### config.mk
export PLATFORM = asap7
export DESIGN_NAME = fetch_queue_flat
export DESIGN_NICKNAME = d
export VERILOG_FILES = /design/src/rtl/fetch_queue_if.sv /design/src/rtl/fetch_queue.sv /design/src/flat_wrapper.sv
export SDC_FILE = /design/constraint.sdc
export NUM_CORES = 1
export LEC_CHECK = 0
export ABC_AREA = 1
export BUFFER_PORTS_ARGS = -buffer_cell BUFx2_ASAP7_75t_R
export CAP_MARGIN = 20
export CORE_MARGIN = 1
export CORE_UTILIZATION = 45
export CORNER = BC
export CTS_CLUSTER_DIAMETER = 30
export DETAILED_ROUTE_END_ITERATION = 8
export PLACE_DENSITY = 0.71
export SYNTH_ARGS = -nofsm -noshare
export SYNTH_HDL_FRONTEND = slang
export SYNTH_SLANG_ARGS = --single-unit
### constraint.sdc
# times in ps, capacitances in fF
create_clock -name clk -period 188 [get_ports clk]
set_input_delay 9.4 -clock clk [delete_from_list [all_inputs] [get_ports clk]]
set_output_delay 9.4 -clock clk [all_outputs]
set_load 1 [all_outputs]
### src/rtl/fetch_queue_if.sv
// Fetch queue bus: instruction-memory handshake, redirect/stall control
// from decode, and the head-of-queue instruction presented to decode.
interface fetch_queue_if;
  logic        mem_req;
  logic [15:0] mem_addr;
  logic        mem_ack;
  logic [15:0] mem_rdata;
  logic        redirect;
  logic [15:0] redirect_pc;
  logic        stall;
  logic        inst_valid;
  logic [15:0] inst;
  logic [15:0] inst_pc_plus2;
  logic [4:0]  count;

  // The fetch queue itself
  modport master (
    output mem_req, mem_addr, inst_valid, inst, inst_pc_plus2, count,
    input  mem_ack, mem_rdata, redirect, redirect_pc, stall
  );

  // Memory and decode stage surrounding the queue
  modport slave (
    input  mem_req, mem_addr, inst_valid, inst, inst_pc_plus2, count,
    output mem_ack, mem_rdata, redirect, redirect_pc, stall
  );
endinterface

### src/rtl/fetch_queue.sv
// Instruction fetch queue: issues one memory read at a time, buffers the
// returned words with their address+2 in a circular buffer and hands them
// to decode. A redirect flushes the buffer and restarts fetching; a read
// still in flight at redirect time is waited out in DISCARD and dropped.
// DEPTH must be a power of two between 2 and 16 so the pointers wrap
// naturally and the count fits in 5 bits.
module fetch_queue #(
  parameter int unsigned DEPTH    = 4,
  parameter logic [15:0] RESET_PC = 16'h0000
) (
  input logic          clk,
  input logic          reset_n,
  fetch_queue_if.master bus
);

  localparam int unsigned PTR_W     = $clog2(DEPTH);
  localparam logic [4:0]  DEPTH_CNT = 5'(DEPTH);

  typedef enum logic [1:0] {IDLE, REQ, DISCARD} state_t;

  state_t             state;
  logic [15:0]        fetch_pc;
  logic [15:0]        req_addr;
  logic               req_q;
  logic [PTR_W-1:0]   wr_ptr;
  logic [PTR_W-1:0]   rd_ptr;
  logic [4:0]         count_q;
  logic [31:0]        entries [DEPTH];
  logic [31:0]        head;
  logic               push;
  logic               pop;
  logic               room_after_push;
  logic               inst_valid;
  logic [15:0]        next_pc;

  assign inst_valid      = (count_q != 5'd0);
  assign pop             = inst_valid && !bus.stall && !bus.redirect;
  assign push            = (state == REQ) && bus.mem_ack && !bus.redirect;
  assign next_pc         = fetch_pc + 16'd2;
  assign room_after_push = (count_q + 5'd1 - {4'd0, pop}) < DEPTH_CNT;

  // Request FSM: tracks the single outstanding read, the fetch PC and the
  // registered request address (which diverges from the fetch PC only
  // while an abandoned read is drained in DISCARD)
  always_ff @(posedge clk or posedge reset_n) begin
    if (reset_n) begin
      state    <= IDLE;
      fetch_pc <= RESET_PC;
      req_addr <= RESET_PC;
      req_q    <= 1'b0;
    end else begin
      case (state)
        IDLE: begin
          if (bus.redirect) begin
            fetch_pc <= bus.redirect_pc;
            req_addr <= bus.redirect_pc;
            state    <= REQ;
            req_q    <= 1'b1;
          end else if (count_q < DEPTH_CNT) begin
            state <= REQ;
            req_q <= 1'b1;
          end
        end
        REQ: begin
          if (bus.redirect) begin
            fetch_pc <= bus.redirect_pc;
            if (bus.mem_ack) begin
              req_addr <= bus.redirect_pc;
            end else begin
              state <= DISCARD;
            end
          end else if (bus.mem_ack) begin
            fetch_pc <= next_pc;
            req_addr <= next_pc;
            if (!room_after_push) begin
              state <= IDLE;
              req_q <= 1'b0;
            end
          end
        end
        DISCARD: begin
          if (bus.redirect) begin
            fetch_pc <= bus.redirect_pc;
          end else if (bus.mem_ack) begin
            state    <= REQ;
            req_addr <= fetch_pc;
          end
        end
        default: begin
          state <= IDLE;
          req_q <= 1'b0;
        end
      endcase
    end
  end

  // Queue bookkeeping: pointers and occupancy, cleared by redirect
  always_ff @(posedge clk or posedge reset_n) begin
    if (reset_n) begin
      wr_ptr  <= '0;
      rd_ptr  <= '0;
      count_q <= 5'd0;
    end else if (bus.redirect) begin
      wr_ptr  <= '0;
      rd_ptr  <= '0;
      count_q <= 5'd0;
    end else begin
      if (push) wr_ptr <= wr_ptr + 1'b1;
      if (pop)  rd_ptr <= rd_ptr + 1'b1;
      case ({push, pop})
        2'b10:   count_q <= count_q + 5'd1;
        2'b01:   count_q <= count_q - 5'd1;
        default: count_q <= count_q;
      endcase
    end
  end

  // Entry storage: word in the upper half, its address+2 in the lower half
  always_ff @(posedge clk) begin
    if (push) begin
      entries[wr_ptr] <= {bus.mem_rdata, req_addr + 16'd2};
    end
  end

  assign head              = entries[rd_ptr];
  assign bus.inst_valid    = inst_valid;
  assign bus.inst          = inst_valid ? head[31:16] : 16'h0000;
  assign bus.inst_pc_plus2 = inst_valid ? head[15:0]  : 16'h0000;
  assign bus.count         = count_q;
  assign bus.mem_req       = req_q;
  assign bus.mem_addr      = req_addr;

endmodule

### src/flat_wrapper.sv
// flat-port wrapper written by rule: the top's interface ports become plain ports
module fetch_queue_flat 
#(
  parameter int unsigned DEPTH    = 4,
  parameter logic [15:0] RESET_PC = 16'h0000
)
  (clk, reset_n, bus_mem_req, bus_mem_addr, bus_inst_valid, bus_inst, bus_inst_pc_plus2, bus_count, bus_mem_ack, bus_mem_rdata, bus_redirect, bus_redirect_pc, bus_stall);
  fetch_queue_if bus_i ();
  input logic clk;
  input logic reset_n;
  output wire logic [$bits(bus_i.mem_req)-1:0] bus_mem_req;
  output wire logic [$bits(bus_i.mem_addr)-1:0] bus_mem_addr;
  output wire logic [$bits(bus_i.inst_valid)-1:0] bus_inst_valid;
  output wire logic [$bits(bus_i.inst)-1:0] bus_inst;
  output wire logic [$bits(bus_i.inst_pc_plus2)-1:0] bus_inst_pc_plus2;
  output wire logic [$bits(bus_i.count)-1:0] bus_count;
  input wire logic [$bits(bus_i.mem_ack)-1:0] bus_mem_ack;
  input wire logic [$bits(bus_i.mem_rdata)-1:0] bus_mem_rdata;
  input wire logic [$bits(bus_i.redirect)-1:0] bus_redirect;
  input wire logic [$bits(bus_i.redirect_pc)-1:0] bus_redirect_pc;
  input wire logic [$bits(bus_i.stall)-1:0] bus_stall;
  assign bus_mem_req = bus_i.mem_req;
  assign bus_mem_addr = bus_i.mem_addr;
  assign bus_inst_valid = bus_i.inst_valid;
  assign bus_inst = bus_i.inst;
  assign bus_inst_pc_plus2 = bus_i.inst_pc_plus2;
  assign bus_count = bus_i.count;
  assign bus_i.mem_ack = bus_mem_ack;
  assign bus_i.mem_rdata = bus_mem_rdata;
  assign bus_i.redirect = bus_redirect;
  assign bus_i.redirect_pc = bus_redirect_pc;
  assign bus_i.stall = bus_stall;
  fetch_queue #(.DEPTH(DEPTH), .RESET_PC(RESET_PC)) u_core (.clk(clk), .reset_n(reset_n), .bus(bus_i));
endmodule
==> out/metrics.cfg, run 1 <==
[yosys]
synthTopCellsByArea = DFFHQNx1, AO21x1, DFFASRHQNx1
synth.avg_cell_area_um2 = 0.131
synth_top_area_share_pct = 28.4
synth_top_area_cell = DFFHQNx1
yosysSeqAreaShare_pct = 41.1
syn_area_um2 = 131
netlist_top_cells_count = AO21x1, DFFHQNx1, NOR2x1
synth_flop_cell = DFFHQNx1
yosysMostFrequentCell = AO21x1
ys_ff_latch = 172
synth_cell_types = 36
synthCells = 1004
async_reset_ff_share_pct = 25.6
ys_warn_count = 1

[timing]
finalSetupViolCount = 68
hold_violations = 0
slew_viol_final = 0
fin_ws_ps = -56.4
fmax_mhz = 4090
worst_slew_pin_slew_ps = 106
slew-limit-headroom_pct = 66.8
clock_skew_ps = 4.93
period_share_pct = 130
rsz0062_at_grt = true
fin_crit_ps = 244

[floorplanning]
placementRows = 62
die_area_um2 = 364
coreArea_um2 = 285
die_y_um = 19.1
initial_core_util_pct = 46.1
io_pins = 92
dieWidth_um = 19.1

[status]
violations = setup timing
status = finished with violations

[setup_path]
slowest_delay_ps = 49
crit_path_frequent_cell = AO21x1
r2r_end = u_core.bus.mem_addr[10]
crit_arrival_ps = 235
crit-reg2reg-launch = u_core.state[0]
critPathTopFamily = compound AO/OA/AOI/OAI gates
crit_path_top_delay_cell = DFFASRHQNx1
path_cells = BUFx10 -> AO21x1 -> AO21x1 -> AOI21x1 -> BUFx3
r2r_cells = 8
start_kind = flop
cp.buffers_inverters = 2
cp_data_required_time_ps = 179
timing_worst_setup_path_type = flop to output port
path_max_fanout = 65
worstSetupEndpointType = output port
r2r_slack_ps = -9

[detailed_routing]
detail_route.first_pass.iterations = 4
drt_wl_total_um = 2930
initialDrtViolationCount = 228
vias = 10000
post-route-drc-count = 0
via_per_inst = 6.80
routedWlPerCell_um = 1.98
antenna_left = 0

[cells_and_area]
nNetsFinal = 1376
diodes = 0
instances_no_fill = 1476
drive_gt1_share_pct = 38.5
syn_to_final_growth_pct = 30.3
nFillCells = 1406

[grt]
grt_pass1_vias = 9160
gr-usage-all-layers_pct = 9.36
grt.overflow.total = 0
grt_pass1_wl_um = 4420
grt_max_degree = 66

[clock_tree]
cts_tree = built
numCtsBuffers = 17
clockRootBuffer = BUFx4
cts.sinks = 172
path_clk_slew_ps = 15
clk_path_buf_depth = 2
clk_latency_ps = 65
htree_levels = 4

[hold_path]
hold_path.class = input pin to flop
min_to = u_core.fetch_pc[7]
hold_path.startpoint = bus_mem_ack
min_path_cells = 5

[place]
dp_cells = 1280
post-place-ws_ps = -6.64
gp_congestion = 0.527
port_buffers = 91
hpwl_um = 1850

[job]
cap_violations = 0

[power]
powerDensity_mw_per_mm2 = 55200
power_leakage_nw = 105
vdd_drop_max_mv = 17.1

==> layout by cell type, fill, tap and decap left out, types with 3 or more instances in the layout <==
master and instances:
AND3x4 3, BUFx12f 4, AOI22x1 16, DFFASRHQNx1 44
TIEHIx1 44, INVx3 5, NOR2x2 10, OAI22x1 3
BUFx4f 3, OA21x2 26, AND2x2 42, AND2x4 5
OR2x2 6, BUFx4 3, BUFx10 19, CKINVDCx6p67 3
NAND3x2 4, AND3x1 11, XOR2x2 14, OAI21x1 29
OR4x1 4, BUFx3 117, DFFHQNx1 128, BUFx24 5
OA22x2 5, AO21x1 260, NOR2x1 110, AOI21x1 83
BUFx2 184, BUFx6f 21, INVx2 16, NAND2x1 49
INVx1 44, NAND2x2 12
==> sequential cells by signal, summed over array words and instances (netlist names) <==
register / flops
u_core.rd_ptr: 2
u_core.entries: 128
u_core.bus.mem_req: 1
u_core.wr_ptr: 2
u_core.fetch_pc: 16
u_core.bus.count: 5
u_core.state: 2
u_core.bus.mem_addr: 16
==> cell type report <==
type	count	area [µm²]	share of cell area [%]
multi-input combinational	702	71.0	41.5
sequential	172	54.0	31.5
timing repair buffer	337	30.5	17.8
clock buffer	20	4.32	2.52
tap	124	3.62	2.11
inverter	64	3.21	1.87
clock inverter	12	2.61	1.52
tie	44	1.92	1.12
timing repair inverter	1	0.0583	0.0341
==> worst max-delay path by stage <==
stage | start | endpoint | slack, ps | cells past startpoint
2_1_floorplan | u_core.bus.mem_addr[1] | u_core.entries[2][12] | -13 | 7
3_3_place_gp | u_core.state[0] | u_core.entries[0][25] | -5 | 6
3_5_place_dp | u_core.state[0] | u_core.state[0] | -7 | 8
4_1_cts | u_core.bus.count[2] | bus_inst_pc_plus2[1] | -43 | 8
5_1_grt | u_core.rd_ptr[0] | bus_inst_pc_plus2[8] | -71 | 5
6_report | u_core.rd_ptr[0] | bus_inst_pc_plus2[13] | -56 | 5
==> metrics by stage <==
step	utilization, %	instance area (µm²)	TNS [ps]	total power [mW]	hold WS (ps)
6_report	60.1	171	-1637	9.45	5.22
5_1_grt	60.1	171	-2454	9.77	3.42
4_1_cts	58.3	166	-1320	9.20	0.801
3_5_place_dp	51.9	148	-164	7.49	27.9
3_3_place_gp	51.9	148	-126	7.46	27.6
2_1_floorplan	-	134	-274	6.40	12.9
==> logic make-up (layout without fill, tap and decap cells) <==
group | count (synthesis) | count (layout) | share of synthesized area, %
XOR/XNOR | 15 | 15 | 1.83
buffers and inverters | 129 | 434 | 6.28
flip-flops | 172 | 172 | 41.1
AO/OA/AOI/OAI | 426 | 426 | 32.3
other | 1 | 44 | 0.0333
AND/OR/NAND/NOR | 261 | 261 | 18.4
==> power breakdown <==
part / leakage [nW] / internal [mW] / total, mW / switching, mW
Combinational: 77.3 / 2.80 / 5.40 / 2.60
Clock: 5.35 / 0.711 / 1.34 / 0.627
Sequential: 22.7 / 2.32 / 2.71 / 0.393
==> tightest hold or removal path, stage by stage <==
cell	delay (ps)
BUFx2	10
BUFx2	15
OA21x2	20
BUFx12f	16
OAI21x1	7
==> per-layer routing <==
metal	global-route usage, %	routed length (µm)	up-vias
M2	22.1	1140	5441
M3	19.1	1460	536
M4	2.36	273	60
M7	0	0	-
M6	0	0	0
M5	1.89	49	0
M1	-	-	4000
==> repair_timing <==
action | CTS | global route
cloned | 2 | 7
gates resized for setup | 55 | 52
hold endpoints to repair | 151 | 4
hold buffers | 124 | 2
endpoints found under the setup margin | 90 | 130
setup buffers | 10 | 25
pin swaps | 9 | 52
Power figures use the tool's default switching activity.
==> inputs of run 2 (changes only) <==
PLACE_DENSITY = 0.69   (was 0.71)
clock period = 310 ps   (was 188 ps; I/O delays follow)
==> run 2 against run 1 <==
Effect of this change:
- clock-buffer cell count stayed put
- utilization is 5.4 points lower
- power is 45% lower
- sequential cell count stayed put
- combinational power is 51% lower
- the run now ends clean
- critical endpoint is now bus_inst_pc_plus2[4]
- critical path type unchanged
- non-clock buffer count is 116 lower
- register-to-register slack better by 51 ps
- via count is 5.4% lower
- routed wire length is 7.1% lower
- critical path depth is 3 higher
==> out/metrics.cfg, run 2 (synthesis gave the netlist of run 1 again) <==
[timing]
hold_violations = 0  ; unchanged
holdWs_ps = 1.64  ; was 5.22 ps
rsz0062_at_grt = false  ; was true
worst_slew_pin_slew_ps = 140  ; was 106 ps
fmax_mhz = 3430
slew_viol_final = 0  ; unchanged
period_share_pct = 94.0
clock_skew_ps = 5.31  ; was 4.93 ps
fin_crit_ps = 291
setup_tns_ps = 0  ; was -1637 ps
slew-limit-headroom_pct = 56.2  ; was 66.8%
finalSetupViolCount = 0  ; was 68
fin_ws_ps = 18.7  ; was -56.4 ps

[cells_and_area]
diodes = 0  ; unchanged
seq_area_um2 = 54.0  ; unchanged
multiInputGateArea_um2 = 69.1  ; was 71.0 µm²
syn_to_final_growth_pct = 18.7  ; was 30.3%
nFillCells = 1505  ; was 1406
fin_area_um2 = 156  ; was 171 µm²
final_common_cell = AO21x1  ; unchanged
nNetsFinal = 1259  ; was 1376
largest_reg_flops = 128  ; unchanged
largest_register = u_core.entries  ; unchanged
final_util_pct = 54.8  ; was 60.1%
drive_gt1_share_pct = 30.0  ; was 38.5%
instances_no_fill = 1359  ; was 1476
mostFrequentLayoutCells = AO21x1, BUFx2, DFFHQNx1  ; unchanged

[power]
power_leakage_nw = 89.0  ; was 105 nW
p_comb_share_pct = 51.0  ; was 57.1%
power.total_mw = 5.21  ; was 9.45 mW
powerDensity_mw_per_mm2 = 33400  ; was 55200 mW/mm²
switching_share_pct = 39.4  ; was 38.4%
p_seq_share_pct = 32.4  ; was 28.7%
power_frac_clock_pct = 16.6  ; was 14.2%
vdd_drop_max_mv = 10.2  ; was 17.1 mV
p_int_mw = 3.16  ; was 5.82 mW
switching_power_mw = 2.05  ; was 3.62 mW

[setup_path]
cp.buffers_inverters = 4  ; was 2
path_cells = AND2x4 -> NAND2x2 -> INVx1 -> NAND2x1 -> INVx1 -> BUFx6f -> AOI21x1 -> BUFx2  ; was BUFx10 -> AO21x1 -> AO21x1 -> AOI21x1 -> BUFx3
r2r_cells = 9  ; was 8
start_kind = flop  ; unchanged
timing_worst_setup_path_type = flop to output port  ; unchanged
r2r_slack_ps = 42  ; was -9 ps
cp_data_required_time_ps = 295  ; was 179 ps
worstSetupEndpointType = output port  ; unchanged
crit_path_top_delay_cell = DFFASRHQNx1  ; unchanged
crit-reg2reg-launch = u_core.state[0]  ; unchanged
cp-startpoint = u_core.bus.count[2]  ; was u_core.rd_ptr[0]
crit_path_frequent_cell = INVx1  ; was AO21x1
slowest_delay_ps = 59  ; was 49 ps
crit_arrival_ps = 276  ; was 235 ps
critPathTopFamily = buffers and inverters  ; was compound AO/OA/AOI/OAI gates
worst-path-stages = 8  ; was 5
path_max_fanout = 32  ; was 65

[clock_tree]
cts_setup_buffers = 0  ; was 10
clockRootBuffer = BUFx4  ; unchanged
numCtsBuffers = 17  ; unchanged
clk_path_buf_depth = 2  ; unchanged
cts_tree = built  ; unchanged
htree_levels = 4  ; unchanged
cts.sinks = 172  ; unchanged
path_clk_slew_ps = 15  ; about the same
cts_resized = 0  ; was 55
clk_latency_ps = 65  ; about the same
ctsHoldBuffers = 108  ; was 124

[place]
port_buffers = 91  ; unchanged
post-place-ws_ps = 73.3  ; was -6.64 ps
hpwl_um = 1820  ; was 1850 µm
gp_congestion = 0.529  ; was 0.527
dp_cells = 1219  ; was 1280
placed_area_um2 = 140  ; was 148 µm²

[detailed_routing]
post-route-drc-count = 0  ; unchanged
via_per_inst = 6.99  ; was 6.80
vias = 9493  ; was 10000
initialDrtViolationCount = 239  ; was 228
routedWlPerCell_um = 2.00  ; was 1.98 µm
antenna_left = 0  ; unchanged
detail_route.first_pass.iterations = 4  ; unchanged
drt_wl_total_um = 2720  ; was 2930 µm

[grt]
grt_pass1_vias = 8831  ; was 9160
grt_pass1_wl_um = 4380  ; was 4420 µm
grt.overflow.total = 0  ; unchanged
gr-usage-all-layers_pct = 9.24  ; was 9.36%
grt_max_degree = 66  ; unchanged

[hold_path]
hold_path.startpoint = bus_redirect_pc[4]  ; was bus_mem_ack
min_path_cells = 6  ; was 5
hold_path.class = input pin to flop  ; unchanged

[status]
status = finished, final reports clean  ; was finished with violations

[floorplanning]
dieWidth_um = 19.1  ; unchanged
die_y_um = 19.1  ; unchanged
io_pins = 92  ; unchanged
placementRows = 62  ; unchanged
initial_core_util_pct = 46.1  ; unchanged
coreArea_um2 = 285  ; unchanged
die_area_um2 = 364  ; unchanged

[job]
cap_violations = 0  ; unchanged

-- run 2: cell types whose count changed in the layout (fill, tap and decap cells not counted), moves of 6 or more --
cell     change
INVx1       +12
NAND2x1      +9
BUFx3       -99
NOR2x2       -6
NAND2x2      -9
INVx2        -9
BUFx2       +15
BUFx6f      -17
NOR2x1       +6
-- run 2: path summary, 6_finish.rpt --
| kind | end |
|---|---|
| worst max-delay path | bus_inst_pc_plus2[4] |
| worst max register to register | u_core.fetch_pc[4] |
| worst min register to register | u_core.entries[3][4] |
| worst min-delay path | u_core.bus.mem_addr[4] |
| max in group asynchronous | u_core.bus.mem_addr[13] |
| min in group asynchronous | u_core.bus.count[0] |
-- run 2: power by group through the flow --
stage | Sequential [mW] | Combinational (mW) | Clock [mW]
final | 1.69 | 2.66 | 0.863
after global routing | 1.71 | 2.80 | 0.893
after CTS | 1.69 | 2.67 | 0.870
after detailed placement | 1.72 | 2.59 | 0
after global placement | 1.72 | 2.58 | 0
after floorplan | 1.68 | 2.16 | 0
-- run 2: per-layer routing --
| metal | wire, µm | vias to the layer above | track usage, % | share of wire [%] |
|---|---|---|---|---|
| M7 | 0 | - | 0 | 0 |
| M4 | 228 | 63 | 2.02 | 8.4 |
| M5 | 46 | 0 | 1.72 | 1.7 |
| M6 | 0 | 0 | 0 | 0 |
| M3 | 1370 | 473 | 19.5 | 51 |
| M1 | - | 3771 | - | - |
| M2 | 1070 | 5186 | 21.5 | 39 |
-- run 2: layout make-up --
class                           count  area share (%)
Tap cell                          124            2.32
Tie cell                           44            1.23
Timing Repair Buffer              221            10.7
Clock buffer                       20            3.00
Clock inverter                     12            1.94
Inverter                           64            1.88
Multi-Input combinational cell    702            44.3
Sequential cell                   172            34.6
-- run 2: tightest hold or removal path: cells and delay by family --
kind                   cells  cell delay, ps
AO/OA/AOI/OAI              1               7
buffers and inverters      3              36
AND/OR/NAND/NOR            2              20
==> inputs of run 3 (changes only) <==
ABC_AREA = not set   (was 1)
CORE_ASPECT_RATIO = 2   (was not set)
MAX_ROUTING_LAYER = M5   (was not set)
==> run 3 against run 2 <==
Effect of this change:
- sequential cell count is the same
- final cell count up 7.4%
- critical path depth shrank 3
- sequential share of layout area shrank 0.86 points
- hold slack gained 1.6 ps
- synthesized cell count up 5.6%
- clock-buffer cell count grew 9
==> out/metrics.cfg, run 3 <==
[status]
status = finished, final reports clean  ; unchanged

[grt]
gr-usage-all-layers_pct = 12.1  ; was 9.24%
grt_pass1_wl_um = 4440  ; was 4380 µm
grt.overflow.total = 0  ; unchanged
grt_max_degree = 41  ; was 66
grt_pass1_vias = 9151  ; was 8831

[cells_and_area]
fin_area_um2 = 160  ; was 156 µm²
drive_gt1_share_pct = 39.3  ; was 30.0%
mostFrequentLayoutCells = BUFx2, AO21x1, DFFHQNx1  ; was AO21x1, BUFx2, DFFHQNx1
nNetsFinal = 1305  ; was 1259
largest_reg_flops = 128  ; unchanged
largest_register = u_core.entries  ; unchanged
seq_area_um2 = 54.0  ; unchanged
multiInputGateArea_um2 = 67.2  ; was 69.1 µm²
final_common_cell = BUFx2  ; was AO21x1
diodes = 0  ; unchanged
syn_to_final_growth_pct = 20.6  ; was 18.7%
nFillCells = 1569  ; was 1505

[timing]
worst_slew_pin_slew_ps = 159  ; was 140 ps
slew_viol_final = 0  ; unchanged
period_share_pct = 89.6  ; was 94.0%
setup_tns_ps = 0  ; unchanged
fin_crit_ps = 278  ; was 291 ps
hold_violations = 0  ; unchanged
fmax_mhz = 3600  ; was 3430 MHz
finalSetupViolCount = 0  ; unchanged
clock_skew_ps = 6.82  ; was 5.31 ps
slew-limit-headroom_pct = 50.2  ; was 56.2%
rsz0062_at_grt = false  ; unchanged

[yosys]
ys_warn_count = 1  ; unchanged
syn_area_um2 = 133  ; was 131 µm²
async_reset_ff_share_pct = 25.6  ; unchanged
synth_flop_cell = DFFHQNx1  ; unchanged
synthCells = 1060  ; was 1004
yosysMostFrequentCell = AO21x1  ; unchanged
synth.avg_cell_area_um2 = 0.125  ; was 0.131 µm²
synthTopCellsByArea = DFFHQNx1, DFFASRHQNx1, AO21x1  ; was DFFHQNx1, AO21x1, DFFASRHQNx1
ys_ff_latch = 172  ; unchanged
synth_cell_types = 35  ; was 36
synth_top_area_share_pct = 28.1  ; was 28.4%
yosysSeqAreaShare_pct = 40.7  ; was 41.1%
netlist_top_cells_count = AO21x1, DFFHQNx1, INVx1  ; was AO21x1, DFFHQNx1, NOR2x1
synth_top_area_cell = DFFHQNx1  ; unchanged

[clock_tree]
htree_levels = 4  ; unchanged
numCtsBuffers = 17  ; unchanged
cts_tree = built  ; unchanged
clk_path_buf_depth = 2  ; unchanged
path_clk_slew_ps = 11  ; was 15 ps
cts_resized = 0  ; unchanged
cts.sinks = 172  ; unchanged
clockRootBuffer = BUFx8  ; was BUFx4
clk_latency_ps = 61  ; was 65 ps

[detailed_routing]
post-route-drc-count = 0  ; unchanged
initialDrtViolationCount = 225  ; was 239
vias = 9834  ; was 9493
drt_wl_total_um = 2820  ; was 2720 µm
routedWlPerCell_um = 1.93  ; was 2.00 µm
detail_route.first_pass.iterations = 4  ; unchanged
via_per_inst = 6.74  ; was 6.99
antenna_left = 0  ; unchanged

[setup_path]
cp_data_required_time_ps = 295  ; about the same
crit_arrival_ps = 262  ; was 276 ps
r2r_slack_ps = 49  ; was 42 ps
start_kind = flop  ; unchanged
timing_worst_setup_path_type = flop to output port  ; unchanged
worstSetupEndpointType = output port  ; unchanged
r2r_cells = 6  ; was 9
crit-reg2reg-launch = u_core.fetch_pc[1]  ; was u_core.state[0]
path_max_fanout = 33  ; was 32
r2r_end = u_core.bus.mem_addr[15]  ; was u_core.fetch_pc[4]

[power]
power_leakage_nw = 98.6  ; was 89.0 nW
switching_power_mw = 1.51  ; was 2.05 mW
p_seq_share_pct = 35.6  ; was 32.4%
switching_share_pct = 31.8  ; was 39.4%
p_int_mw = 3.23  ; was 3.16 mW
powerDensity_mw_per_mm2 = 29600  ; was 33400 mW/mm²
power_frac_clock_pct = 23.9  ; was 16.6%
vdd_drop_max_mv = 7.78  ; was 10.2 mV
p_comb_share_pct = 40.5  ; was 51.0%

[place]
placed_area_um2 = 143  ; was 140 µm²
hpwl_um = 1930  ; was 1820 µm
gp_congestion = 0.573  ; was 0.529
port_buffers = 91  ; unchanged

[hold_path]
min_path_cells = 4  ; was 6
hold_path.startpoint = bus_mem_ack  ; was bus_redirect_pc[4]
hold_path.class = input pin to flop  ; unchanged
min_to = u_core.bus.mem_addr[1]  ; was u_core.bus.mem_addr[4]

[floorplanning]
initial_core_util_pct = 45.6  ; was 46.1%
coreArea_um2 = 291  ; was 285 µm²
die_y_um = 26.3  ; was 19.1 µm
placementRows = 89  ; was 62
die_area_um2 = 371  ; was 364 µm²
dieWidth_um = 14.1  ; was 19.1 µm
io_pins = 92  ; unchanged

[job]
cap_violations = 0  ; unchanged

## run 3: cell count changes in the layout (fill, tap and decap cells not counted), moves of 18 or more
| cell | change |
|---|---|
| AOI21x1 | -77 |
| NAND2x1 | +34 |
| OA21x2 | +30 |
| XNOR2x2 | +18 |
| AND2x2 | +31 |
| AO21x1 | -88 |
| OA211x2 | +71 |
| NOR2x1 | -44 |
| OR3x1 | +18 |
| INVx1 | +66 |
| OAI21x1 | -23 |
## run 3: repair_timing
action,4_1_cts,5_1_grt
hold buffers,105,0
setup buffers,0,0
endpoints found under the hold margin,122,0
## run 3: layout make-up
type | count | share of cell area (%)
clock buffers | 29 | 5.16
multi-input cells | 685 | 42.0
flip-flops and latches | 172 | 33.8
repair buffers | 225 | 10.9
tie cells | 44 | 1.20
inverters | 123 | 3.37
clock inverters | 3 | 0.301
well taps | 178 | 3.25
## run 3: through the flow
stage	power, mW	hold WS, ps	cells	utilization (%)	setup WS [ps]
global placement	3.54	33.3	1322	49.4	56.7
floorplan	3.23	18.4	1103	-	76.3
CTS	4.75	0.936	1459	55.0	30.9
detailed placement	3.55	33.3	1322	49.4	54.4
global route	4.88	2.74	1459	55.0	23.4
finish	4.74	3.24	1459	55.0	32.3
## run 3: worst max path at each step
stage	slack [ps]	cells past startpoint	to	from
global placement	57	6	u_core.bus.mem_addr[15]	u_core.fetch_pc[1]
detailed placement	54	6	u_core.bus.mem_addr[15]	u_core.fetch_pc[1]
CTS	31	5	bus_inst_pc_plus2[6]	u_core.bus.count[2]
floorplan	76	7	u_core.bus.mem_addr[15]	u_core.fetch_pc[2]
finish	32	5	bus_inst[14]	u_core.bus.count[2]
global route	23	5	bus_inst_pc_plus2[6]	u_core.bus.count[2]
## run 3: critical path: stages, from the launching register on
cell and delay, ps:
DFFASRHQNx1 60, AND5x1 45, INVx1 9, BUFx3 32, OA21x2 26, BUFx2 14
## run 3: kinds of logic after synthesis
logic type / share of synthesized area (%)
xor+xnor: 2.42
buf+inv: 8.58
flops: 40.7
other cells: 0.0330
simple gates: 21.4
compound gates: 26.9
## run 3: power groups by stage
| stage | Clock [mW] | Sequential (mW) | Combinational (mW) |
|---|---|---|---|
| final | 1.13 | 1.68 | 1.92 |
| after detailed placement | 0 | 1.71 | 1.85 |
| after global placement | 0 | 1.70 | 1.84 |
| after global routing | 1.17 | 1.70 | 2.01 |
| after floorplan | 0 | 1.65 | 1.58 |
| after CTS | 1.14 | 1.68 | 1.92 |
## run 3: routing by layer
layer / global-route usage, % / up-vias / wire (µm)
M5: 2.11 / 0 / 52
M4: 2.32 / 55 / 186
M2: 18.8 / 5407 / 1010
M6: - / 0 / 0
M3: 21.4 / 441 / 1560
M1: - / 3931 / -
M7: - / - / 0
